--- src/rtl/fold_scheduler_pkg.sv ---
// Shared types and default sizing for the folded HDC scheduler.
// Default channel sizing stands in for the global channel-count macros.
package fold_scheduler_pkg;

  localparam int TOTAL_NUM_CHANNEL     = 64;
  localparam int MAX_NUM_CHANNEL_WIDTH = 6;
  localparam int DEF_NUM_FOLDS         = 100;
  localparam int DEF_NUM_FOLDS_WIDTH   = 7;
  localparam int DEF_NUM_WINDOWS       = 3;
  localparam int CLS_WIDTH             = 2;

  typedef enum logic [1:0] {IDLE, ISSUE, WAIT_FOLD} sched_state_t;

  typedef logic [DEF_NUM_FOLDS_WIDTH-1:0]   fold_idx_t;
  typedef logic [MAX_NUM_CHANNEL_WIDTH-1:0] chan_idx_t;

endpackage

--- src/rtl/fold_scheduler_wrap_counter.sv ---
// Modulo-MAX counter with synchronous clear; at_max flags the last value.
// Clear wins over increment; increment at the last value wraps to zero.
module fold_scheduler_wrap_counter #(
  parameter int MAX   = 4,
  parameter int WIDTH = 2
) (
  input  logic             clk,
  input  logic             rst,
  input  logic             inc,
  input  logic             clr,
  output logic [WIDTH-1:0] value,
  output logic             at_max
);

  assign at_max = (value == WIDTH'(MAX - 1));

  always_ff @(posedge clk or negedge rst) begin
    if (!rst) begin
      value <= '0;
    end else if (clr) begin
      value <= '0;
    end else if (inc) begin
      value <= at_max ? '0 : value + WIDTH'(1);
    end
  end

endmodule

--- src/rtl/fold_scheduler.sv ---
// Walks every (fold, channel) step of one feature frame, holding each new fold
// until the datapath reports the previous one drained; tracks the classification window.
module fold_scheduler
  import fold_scheduler_pkg::*;
#(
  parameter int NUM_FOLDS       = DEF_NUM_FOLDS,
  parameter int NUM_FOLDS_WIDTH = DEF_NUM_FOLDS_WIDTH,
  parameter int NUM_CHANNEL     = TOTAL_NUM_CHANNEL,
  parameter int CHAN_WIDTH      = MAX_NUM_CHANNEL_WIDTH,
  parameter int NUM_WINDOWS     = DEF_NUM_WINDOWS
) (
  input  logic                       clk,
  input  logic                       rst,
  input  logic                       fin_valid,
  output logic                       fin_ready,
  output logic                       step_valid,
  input  logic                       step_ready,
  output logic [NUM_FOLDS_WIDTH-1:0] fold_idx,
  output logic [CHAN_WIDTH-1:0]      chan_idx,
  output logic                       first_chan,
  output logic                       last_chan,
  output logic                       last_fold,
  input  logic                       fold_done,
  output logic [CLS_WIDTH-1:0]       classification_counter,
  output logic                       send_to_am,
  output logic                       busy
);

  sched_state_t         state;
  logic                 accept, retire, drain;
  logic                 chan_at_max, fold_at_max, cls_at_max;
  logic [CLS_WIDTH-1:0] cls_next;

  assign accept = (state == IDLE) && fin_valid && fin_ready;
  assign retire = (state == ISSUE) && step_valid && step_ready;
  // fold_done is only meaningful while draining; elsewhere it is ignored
  assign drain  = (state == WAIT_FOLD) && fold_done;

  fold_scheduler_wrap_counter #(.MAX(NUM_CHANNEL), .WIDTH(CHAN_WIDTH)) u_chan_cnt (
    .clk    (clk),
    .rst    (rst),
    .inc    (retire && !chan_at_max),
    .clr    (accept || drain),
    .value  (chan_idx),
    .at_max (chan_at_max)
  );

  fold_scheduler_wrap_counter #(.MAX(NUM_FOLDS), .WIDTH(NUM_FOLDS_WIDTH)) u_fold_cnt (
    .clk    (clk),
    .rst    (rst),
    .inc    (drain),
    .clr    (accept),
    .value  (fold_idx),
    .at_max (fold_at_max)
  );

  fold_scheduler_wrap_counter #(.MAX(NUM_WINDOWS), .WIDTH(CLS_WIDTH)) u_cls_cnt (
    .clk    (clk),
    .rst    (rst),
    .inc    (drain && fold_at_max),
    .clr    (1'b0),
    .value  (classification_counter),
    .at_max (cls_at_max)
  );

  assign cls_next   = cls_at_max ? '0 : classification_counter + CLS_WIDTH'(1);
  assign first_chan = (chan_idx == '0);
  assign last_chan  = chan_at_max;
  assign last_fold  = fold_at_max;

  always_ff @(posedge clk or negedge rst) begin
    if (!rst) begin
      state      <= IDLE;
      step_valid <= 1'b0;
      fin_ready  <= 1'b1;
      busy       <= 1'b0;
      send_to_am <= 1'b0;
    end else begin
      case (state)
        IDLE: begin
          if (accept) begin
            state      <= ISSUE;
            step_valid <= 1'b1;
            fin_ready  <= 1'b0;
            busy       <= 1'b1;
          end
        end
        ISSUE: begin
          if (retire && chan_at_max) begin
            state      <= WAIT_FOLD;
            step_valid <= 1'b0;
          end
        end
        WAIT_FOLD: begin
          if (drain) begin
            if (fold_at_max) begin
              state      <= IDLE;
              fin_ready  <= 1'b1;
              busy       <= 1'b0;
              // tracks the counter so it changes on the same edge as the wrap
              send_to_am <= (cls_next == CLS_WIDTH'(NUM_WINDOWS - 1));
            end else begin
              state      <= ISSUE;
              step_valid <= 1'b1;
            end
          end
        end
        default: begin
          state      <= IDLE;
          step_valid <= 1'b0;
          fin_ready  <= 1'b1;
          busy       <= 1'b0;
        end
      endcase
    end
  end

endmodule

--- config.mk ---
export PLATFORM = ihp-sg13g2
export DESIGN_NAME = fold_scheduler
export DESIGN_NICKNAME = d
export VERILOG_FILES = /design/src/rtl/fold_scheduler_pkg.sv /design/src/rtl/fold_scheduler_wrap_counter.sv /design/src/rtl/fold_scheduler.sv
export SDC_FILE = /design/constraint.sdc
export NUM_CORES = 1
export LEC_CHECK = 0
export ABC_AREA = 1
export BUFFER_PORTS_ARGS = -buffer_cell sg13g2_buf_2
export CAP_MARGIN = 10
export CORE_AREA = 20 20 83 86
export CTS_BUF_LIST = sg13g2_buf_8
export CTS_CLUSTER_SIZE = 4
export DETAILED_ROUTE_END_ITERATION = 8
export DIE_AREA = 0 0 103 106
export HOLD_SLACK_MARGIN = 0.1
export PLACE_DENSITY_LB_ADDON = 0.3
export SETUP_SLACK_MARGIN = 0.1
export SLEW_MARGIN = 20
export SYNTH_ARGS = -nofsm -noshare
export SYNTH_HDL_FRONTEND = slang
export SYNTH_HIERARCHICAL = 1
export SYNTH_SLANG_ARGS = --single-unit
--- constraint.sdc ---
create_clock -name clk -period 2.5 [get_ports clk]
set_input_delay 0.375 -clock clk [delete_from_list [all_inputs] [get_ports clk]]
set_output_delay 0.375 -clock clk [all_outputs]
set_load 0.1 [all_outputs]
==> results of run 1 <==
## routing by layer
metal | routed length [um] | vias up | track usage (%)
Metal1 | - | 529 | -
Metal2 | 2040 | 424 | 13.0
Metal3 | 1520 | 21 | 8.03
Metal4 | 70 | 0 | 0
Metal5 | 0 | - | 0
## cells in the final DEF, fill, tap and decap left out, drive strengths merged
master	Yosys	routed
nor2b	9	9
and2	3	3
xnor2	3	3
nor3	7	7
inv	19	22
tielo	1	1
or2	1	1
a21oi	6	6
nand3	7	7
o21ai	2	2
nand2b	5	5
or4	1	1
and3	1	1
nand4	1	1
buf	0	33
a21o	1	1
nand2	33	33
nor2	22	22
dfrbpq	21	21
## power by group through the flow
stage	clock network [mW]	registers, mW	logic (mW)
3_3_place_gp	0	0.608	0.498
2_1_floorplan	0	0.778	0.238
6_report	0.238	0.607	0.500
3_5_place_dp	0	0.612	0.503
5_1_grt	0.259	0.615	0.534
4_1_cts	0.244	0.608	0.505
## kinds of logic (layout without fill, tap and decap cells)
kind of cell | Yosys count | after routing | synth area share, %
buf+inv | 19 | 55 | 5.37
other cells | 1 | 1 | 0.347
simple gates | 90 | 90 | 39.0
flops | 21 | 21 | 49.1
compound gates | 9 | 9 | 4.07
xor+xnor | 3 | 3 | 2.08
## final cells by class
class,count,area share (%)
flip-flops and latches,21,41.5
multi-input cells,102,38.1
repair buffers,28,10.1
clock buffers,5,4.76
inverters,19,4.54
clock inverters,3,0.659
tie cells,1,0.293
## through the flow
step	instance area (um2)	instances	total power, mW
after floorplan	2090	143	1.02
after global placement	2340	171	1.11
after detailed placement	2340	171	1.11
after CTS	2480	179	1.36
after global routing	2480	179	1.41
final	2480	179	1.34
## critical path: cells and delay by family, from the launching register on
kind                   cells  cell delay (ns)
flip-flops                 1             0.22
AND/OR/NAND/NOR            3             0.35
buffers and inverters      1             0.23
## state kept, by name, summed over array words and instances, names as in the netlist
signal,cells
fin_ready,1
send_to_am,1
u_cls_cnt/value,2
u_chan_cnt/value,6
u_fold_cnt/value,7
step_valid,1
state,2
busy,1
## worst max-delay path by stage
stage	start	end	depth (start not counted)
finish	u_chan_cnt/value[3]	last_chan	4
global placement	fin_valid	u_fold_cnt/value[5]	10
detailed placement	fin_valid	u_fold_cnt/value[5]	10
floorplan	u_chan_cnt/value[2]	first_chan	2
CTS	u_chan_cnt/value[2]	last_chan	3
global route	u_chan_cnt/value[3]	last_chan	4
==> flow_metrics.py, run 1 <==
metrics = {
    "power": {
        "internal_power_mw": 0.841,
        "p_switching_mw": 0.504,
        "p_per_area_mw_per_mm2": 543,
        "ir_drop_uv": 3140,
        "p_leak_nw": 96.0,
        "seq_power_share_pct": 45.2,
        "swShare_pct": 37.5,
        "p_comb_share_pct": 37.2,
        "clkPwrFrac_pct": 17.7,
    },
    "grt": {
        "grt_use_total_pct": 5.07,
        "grt_pass1_vias": 1040,
        "grt_pass1_wl_mm": 5.98,
        "grt_overflow": 0,
        "grt_max_degree": 9,
        "antenna_found_initial": 0,
    },
    "clocking": {
        "ctsResizeCount": 0,
        "insertion_delay_ns": 0.14,
        "postCtsSetupBuffers": 0,
        "cts_hold_buf": 0,
        "cts_buffers": 5,
        "clockBufferDepth": 2,
        "cts_tree": "done",
        "clk_pin_slew_worst_paths_ns": 0.03,
        "htreeDepth": 2,
        "cts_root_buf": "buf_8",
        "cts_sinks": 21,
    },
    "die": {
        "coreArea_mm2": 0.00377,
        "dieWidth_um": 103,
        "nWellTaps": 0,
        "num_rows": 16,
        "initial_core_util_pct": 55.5,
        "die_h_um": 106,
        "io_pins": 27,
        "die_area_mm2": 0.0109,
    },
    "sta": {
        "fin_skew_ns": 0.00129,
        "worst_pin_slew_ns": 0.218,
        "min_period_ns": 1.32,
        "setup_viol": 0,
        "timing.hold.ws_ns": 0.299,
        "fmaxAchievable_mhz": 756,
        "final_hold_viol_count": 0,
        "slew_headroom_pct": 91.3,
        "grt_setup_unrepaired": "false",
        "period_share_pct": 52.9,
        "tns_ns": 0,
        "fin_ws_ns": 1.18,
        "drv_fanout": 0,
        "slew_viol_final": 0,
    },
    "placement": {
        "gp_congestion": 0.494,
        "portBuffers": 26,
        "dp_slack_ns": 1.22,
        "dp_hpwl_mm": 2.88,
    },
    "synthesis": {
        "ys_ff_latch": 21,
        "syn_avg_cell_area_um2": 14.6,
        "postSynthCellCount": 143,
        "synthTopCellsByArea": "dfrbpq_1, nand2_1, nor2_1",
        "synth_area_leader_cell": "dfrbpq_1",
        "syn_nets": 148,
        "synth-seq-area-share_pct": 49.1,
        "ys_types": 24,
        "synthTopCellsByCount": "nand2_1, dfrbpq_1, inv_1, nor2_1, nand2_2",
        "yosysTopAreaCellShare_pct": 49.1,
        "synth.most_common_cell": "nand2_1",
        "yosys_warnings": 6,
        "synth-main-ff-cell": "dfrbpq_1",
        "syn_area_mm2": 0.00209,
    },
    "cells_and_area": {
        "syn_to_final_growth_pct": 18.4,
        "finalCoreUtilization_pct": 65.7,
        "nets": 183,
        "antennaDiodeCount": 0,
        "drive_above_1_share_pct": 31.8,
        "multi_input_area_um2": 945,
        "fill_cells": 189,
        "seqCellArea_mm2": 0.00103,
    },
    "routing": {
        "ant_nets": 0,
        "via_per_inst": 5.44,
        "routedWlPerCell_um": 20.3,
        "drc_errors": 0,
        "dr_total_vias": 974,
        "firstDrtPassIters": 6,
        "drt_iter0_drc": 63,
        "wl_mm": 3.64,
    },
    "min_path": {
        "worstHoldEndpoint": "send_to_am",
        "min_delay_path_depth": 2,
        "min_path_type": "reg2reg",
        "hp-start": "send_to_am",
    },
    "worst_setup_path": {
        "crit_slowest_cell": "buf_2",
        "reg2reg_to": "u_chan_cnt/value[3]",
        "path_cells": "nand2_1 > nor2b_1 > and2_1 > buf_2",
        "critPathCaptureType": "output port",
        "r2r-start": "u_chan_cnt/value[2]",
        "cp_max_fo": 5,
        "cp-start-kind": "flop",
        "worstPathArrival_ns": 0.95,
        "crit_required_ns": 2.12,
        "r2r_cells": 8,
        "worstSetupPathType": "reg2out",
        "crit_path_max_incr_delay_ns": 0.23,
        "r2r_slack_ns": 1.27,
    },
    "run_status": {
        "outcome": "complete, no violations",
    },
    "job": {
        "cap_violations": 0,
    },
}
No activity file was read; power rests on OpenSTA's default activity.
==> inputs of run 2 (changes only) <==
--- a/config.mk
+++ b/config.mk
@@ -5,7 +5,7 @@
 export SDC_FILE = /design/constraint.sdc
 export NUM_CORES = 1
 export LEC_CHECK = 0
-export ABC_AREA = 1
+export ABC_AREA = 0
 export BUFFER_PORTS_ARGS = -buffer_cell sg13g2_buf_2
 export CAP_MARGIN = 10
 export CORE_AREA = 20 20 83 86
==> constraint.sdc (replaced) <==
create_clock -name clk -period 1.27 [get_ports clk]
set_input_delay 0.1905 -clock clk [delete_from_list [all_inputs] [get_ports clk]]
set_output_delay 0.1905 -clock clk [all_outputs]
set_load 0.1 [all_outputs]
==> flow_metrics.py, run 2 <==
metrics = {
    "placement": {
        "dp_slack_ns": 0.140,
        "place_area_mm2": 0.00226,
        "portBuffers": 26,
        "dp_hpwl_mm": 2.71,
        "gp_congestion": 0.505,
    },
    "die": {
        "die_h_um": 106,
        "dieWidth_um": 103,
        "die_area_mm2": 0.0109,
        "initial_core_util_pct": 51.2,
        "coreArea_mm2": 0.00377,
        "nWellTaps": 0,
        "num_rows": 16,
        "io_pins": 27,
    },
    "routing": {
        "ant_nets": 0,
        "routedWlPerCell_um": 21.8,
        "wl_metal4_um": 52,
        "via_per_inst": 5.72,
        "wl_mm": 3.49,
        "drt_iter0_drc": 34,
        "wl_metal2_mm": 1.96,
        "drc_errors": 0,
        "firstDrtPassIters": 4,
        "wl_metal3_mm": 1.48,
        "dr_total_vias": 915,
    },
    "clocking": {
        "clk_pin_slew_worst_paths_ns": 0.03,
        "htreeDepth": 2,
        "insertion_delay_ns": 0.14,
        "cts_buffers": 5,
        "cts_sinks": 21,
        "cts_root_buf": "buf_8",
        "cts_tree": "done",
        "clockBufferDepth": 2,
    },
    "worst_setup_path": {
        "crit_required_ns": 1.29,
        "reg2reg_to": "send_to_am",
        "r2r-start": "u_fold_cnt/value[5]",
        "cp_max_fo": 5,
        "critPathCaptureType": "flop",
        "r2r_cells": 6,
        "worstSetupPathType": "reg2reg",
        "worstPathArrival_ns": 1.14,
        "cp-start-kind": "flop",
        "r2r_slack_ns": 0.15,
    },
    "synthesis": {
        "ys_types": 28,
        "synthTopCellsByCount": "dfrbpq_1, nor2_1, nand2_1",
        "ys_ff_latch": 21,
        "yosysTopAreaCellShare_pct": 53.2,
        "yosys_warnings": 6,
        "syn_area_mm2": 0.00193,
        "synth-seq-area-share_pct": 53.2,
        "synth_area_leader_cell": "dfrbpq_1",
        "synth-main-ff-cell": "dfrbpq_1",
        "syn_avg_cell_area_um2": 17.4,
        "synthTopCellsByArea": "dfrbpq_1, nor2_1, xor2_1",
        "synth.most_common_cell": "dfrbpq_1",
        "postSynthCellCount": 111,
    },
    "cells_and_area": {
        "final_area_mm2": 0.00248,
        "nets": 164,
        "finalCoreUtilization_pct": 65.7,
        "reg.largest.list": "u_fold_cnt/value: 7 flops, u_chan_cnt/value: 6 flops",
        "drive_above_1_share_pct": 35.6,
        "final_cell_mix": "buf_2, buf_1, dfrbpq_2",
        "fill_cells": 198,
        "largest-register": "u_fold_cnt/value",
        "final_common_cell": "buf_2",
        "antennaDiodeCount": 0,
        "syn_to_final_growth_pct": 28.1,
        "largest_reg_flops": 7,
    },
    "power": {
        "p_leak_nw": 93.6,
        "ir_drop_uv": 5070,
        "p_per_area_mw_per_mm2": 556,
    },
    "grt": {
        "grt_overflow": 0,
        "antenna_found_initial": 0,
        "grt_max_degree": 9,
        "grt_pass1_vias": 889,
        "grt_pass1_wl_mm": 5.57,
        "grt_use_total_pct": 4.79,
    },
    "sta": {
        "period_share_pct": 87.8,
        "grt_setup_unrepaired": "true",
        "fmaxAchievable_mhz": 896,
        "fin_ws_ns": 0.154,
        "setup_viol": 0,
        "drv_fanout": 0,
        "slew_viol_final": 0,
        "fin_skew_ns": 0.00245,
        "worst_pin_slew_ns": 0.234,
        "final_hold_viol_count": 0,
        "slew_headroom_pct": 90.7,
        "min_period_ns": 1.12,
    },
    "min_path": {
        "hp-start": "step_ready",
        "worstHoldEndpoint": "state[1]",
        "min_path_type": "in2reg",
        "min_delay_path_depth": 3,
    },
    "run_status": {
        "outcome": "complete, no violations",
    },
    "job": {
        "cap_violations": 0,
    },
}
[run 2: power breakdown]
group / switching (mW) / total (mW) / internal, mW
clock: 0.170 / 0.467 / 0.297
combinational: 0.0122 / 0.0180 / 0.00575
sequential: 0 / 0.892 / 0.892
total: 0.182 / 1.38 / 1.20
[run 2: repair_timing]
action	CTS	global route
setup endpoints to repair	1	7
hold buffers	0	0
pin swaps	0	4
setup buffers	0	10
resized for setup	1	1
[run 2: worst max path at each step]
stage | from | endpoint | slack [ns] | cells past startpoint
3_3_place_gp | u_fold_cnt/value[5] | u_cls_cnt/value[0] | 0.17 | 7
4_1_cts | u_fold_cnt/value[5] | u_cls_cnt/value[0] | 0.12 | 7
5_1_grt | u_fold_cnt/value[5] | u_cls_cnt/value[0] | 0.09 | 7
6_report | u_fold_cnt/value[5] | send_to_am | 0.15 | 6
2_1_floorplan | u_chan_cnt/value[2] | u_chan_cnt/value[2] | -0.18 | 6
3_5_place_dp | u_fold_cnt/value[5] | u_cls_cnt/value[0] | 0.14 | 7
[run 2: cell type report]
type / instances / area, um2 / share of cell area [%]
repair buffers: 40 / 350 / 14.1
clock buffers: 5 / 118 / 4.76
tie cells: 2 / 14.5 / 0.586
flip-flops and latches: 21 / 1050 / 42.5
clock inverters: 3 / 16.3 / 0.659
multi-input cells: 85 / 905 / 36.5
inverters: 4 / 21.8 / 0.878
[run 2: cell families after synthesis]
family                    Yosys count  synth area share, %
other                               1                0.375
DFF                                21                 53.2
AOI/OAI and AO/OA                  15                 7.69
xor gates and xnor gates           10                 7.50
and+or+nand+nor                    58                 28.2
buffers and inverters               4                 1.13
muxes                               2                 1.88
[run 2: stage by stage]
step	std cells	total power, mW	hold WS (ns)	setup TNS (ns)
final	160	1.38	0.272	0
after global routing	160	1.42	0.278	0
after CTS	150	1.39	0.273	0
after detailed placement	142	0.918	0.313	0
after global placement	142	0.918	0.299	0
after floorplan	112	0.903	0.288	-1.53
[run 2: layer usage]
layer | track usage, % | vias up | part of all wire (%)
Metal1 | - | 490 | -
Metal3 | 6.98 | 10 | 42
Metal4 | 0 | 0 | 1.5
Metal5 | 0 | - | 0
Metal2 | 13.1 | 415 | 56
[run 2: worst max-delay path: stages (launching register included)]
cell	delay (ns)
dfrbpq_2	0.20
nand2_2	0.06
nor4_2	0.13
and3_2	0.21
and3_2	0.17
buf_1	0.08
mux2_1	0.15
==> inputs of run 3 (changes only) <==
==> constraint.sdc (replaced) <==
create_clock -name clk -period 1.2 [get_ports clk]
set_input_delay 0.18 -clock clk [delete_from_list [all_inputs] [get_ports clk]]
set_output_delay 0.18 -clock clk [all_outputs]
set_load 0.1 [all_outputs]
==> flow_metrics.py, run 3 (synthesized netlist as in run 2, its figures left out) <==
metrics = {
    "cells_and_area": {
        "reg.largest.list": "u_fold_cnt/value: 7 flops, u_chan_cnt/value: 6 flops",
        "antennaDiodeCount": 0,
        "seqCellArea_mm2": 0.00106,
        "multi_input_area_um2": 916,
        "final_area_mm2": 0.00259,
        "final_cells": 167,
        "largest_reg_flops": 7,
        "final_common_cell": "buf_2",
        "largest-register": "u_fold_cnt/value",
        "final_cell_mix": "buf_2, buf_1, dfrbpq_2",
        "drive_above_1_share_pct": 38.9,
        "syn_to_final_growth_pct": 33.9,
        "fill_cells": 183,
        "nets": 171,
    },
    "worst_setup_path": {
        "path_cells": "nor4_2 > and3_2 > and3_2 > buf_2 > mux2_1",
        "r2r_slack_ns": 0.14,
        "critPathMostFrequentCell": "and3_2",
        "r2r-start": "u_fold_cnt/value[4]",
        "reg2reg_to": "send_to_am",
        "critPathCaptureType": "flop",
        "path_buf_inv": 1,
        "critPathTopFamily": "simple AND/OR/NAND/NOR gates",
        "cp_max_fo": 4,
        "crit_required_ns": 1.22,
        "worstSetupPathType": "reg2reg",
        "crit_path_max_incr_delay_ns": 0.20,
        "cp-start-kind": "flop",
        "worstPathArrival_ns": 1.09,
        "crit_slowest_cell": "dfrbpq_2",
        "r2r_cells": 5,
    },
    "sta": {
        "final_hold_viol_count": 0,
        "fmaxAchievable_mhz": 942,
        "fin_ws_ns": 0.139,
        "tns_ns": 0,
        "grt_setup_unrepaired": "true",
        "slew_headroom_pct": 90.1,
        "period_share_pct": 88.4,
        "fin_skew_ns": 0.00188,
        "min_period_ns": 1.06,
        "slew_viol_final": 0,
        "worst_pin_slew_ns": 0.247,
        "drv_fanout": 0,
        "setup_viol": 0,
    },
    "min_path": {
        "hp-start": "step_ready",
        "min_path_type": "in2reg",
        "worstHoldEndpoint": "state[1]",
        "min_delay_path_depth": 3,
    },
    "placement": {
        "dp_slack_ns": 0.0801,
        "gp_congestion": 0.505,
        "portBuffers": 26,
        "dp.cells": 143,
        "place_area_mm2": 0.00227,
        "dp_hpwl_mm": 2.73,
    },
    "die": {
        "io_pins": 27,
        "coreArea_mm2": 0.00377,
        "nWellTaps": 0,
        "dieWidth_um": 103,
        "initial_core_util_pct": 51.2,
        "die_h_um": 106,
        "num_rows": 16,
        "die_area_mm2": 0.0109,
    },
    "power": {
        "ir_drop_uv": 5610,
        "p_comb_share_pct": 1.3,
        "swShare_pct": 13.5,
        "clkPwrFrac_pct": 34.1,
        "internal_power_mw": 1.27,
        "p_switching_mw": 0.197,
        "p_leak_nw": 91.2,
        "finalPower_mw": 1.46,
        "p_per_area_mw_per_mm2": 565,
        "seq_power_share_pct": 64.6,
    },
    "grt": {
        "grt_pass1_wl_mm": 5.83,
        "antenna_found_initial": 0,
        "grt_pass1_vias": 934,
        "grt_max_degree": 9,
        "grt_overflow": 0,
        "grt_use_total_pct": 5.05,
    },
    "routing": {
        "via_per_inst": 5.74,
        "dr_total_vias": 959,
        "routedWlPerCell_um": 22.7,
        "drt_iter0_drc": 56,
        "wl_mm": 3.80,
        "drc_errors": 0,
        "firstDrtPassIters": 4,
        "ant_nets": 0,
    },
    "clocking": {
        "clockBufferDepth": 2,
        "cts_tree": "done",
        "htreeDepth": 2,
        "cts_root_buf": "buf_8",
        "cts_sinks": 21,
        "cts_buffers": 5,
        "clk_pin_slew_worst_paths_ns": 0.03,
        "insertion_delay_ns": 0.14,
        "cts_hold_buf": 0,
    },
    "job": {
        "cap_violations": 0,
    },
    "run_status": {
        "outcome": "complete, no violations",
    },
}
-- run 3: layout make-up --
class | count | share of cell area [%]
sequential | 21 | 40.8
multi-input combinational | 85 | 35.4
timing repair buffer | 47 | 17.2
clock buffer | 5 | 4.56
inverter | 4 | 0.841
clock inverter | 3 | 0.631
tie | 2 | 0.561
-- run 3: how the worst max path moves through the flow --
stage,endpoint,slack [ns],depth (start not counted),from
after global placement,u_cls_cnt/value[0],0.10,7,u_fold_cnt/value[5]
after detailed placement,u_cls_cnt/value[0],0.08,7,u_fold_cnt/value[5]
after global routing,u_cls_cnt/value[0],0.07,7,u_fold_cnt/value[6]
after floorplan,u_chan_cnt/value[2],-0.25,6,u_chan_cnt/value[2]
after CTS,u_cls_cnt/value[0],0.08,7,u_fold_cnt/value[6]
final,send_to_am,0.14,5,u_fold_cnt/value[4]
-- run 3: worst min-delay path, delay by kind of cell --
| kind | cells | cell delay (ns) |
|---|---|---|
| buffers and inverters | 1 | 0.07 |
| AO/OA/AOI/OAI | 1 | 0.07 |
| AND/OR/NAND/NOR | 1 | 0.06 |
-- run 3: per-stage QoR --
step           hold WS [ns]  util, %
2_1_floorplan         0.277        -
3_3_place_gp          0.299     60.0
3_5_place_dp          0.312     60.0
4_1_cts               0.267     64.8
5_1_grt               0.279     68.6
6_report              0.272     68.6
-- run 3: power groups by stage --
stage | clock network (mW) | registers, mW | logic [mW]
CTS | 0.505 | 0.944 | 0.0196
floorplan | 0 | 0.953 | 0.00284
finish | 0.499 | 0.945 | 0.0191
global route | 0.539 | 0.944 | 0.0214
detailed placement | 0 | 0.953 | 0.0194
global placement | 0 | 0.953 | 0.0187
-- run 3: timing repair --
action	4_1_cts	5_1_grt
setup endpoints to repair	4	15
gates resized for setup	1	11
pin swaps	5	11
setup buffers	5	11
-- run 3: layer usage --
layer / wire length [um] / part of all wire [%] / up-vias / global-route usage [%]
Metal5: 0 / 0 / - / 0
Metal4: 47 / 1.2 / 0 / 0
Metal3: 1560 / 41 / 14 / 7.24
Metal2: 2190 / 58 / 440 / 14.0
Metal1: - / - / 505 / -
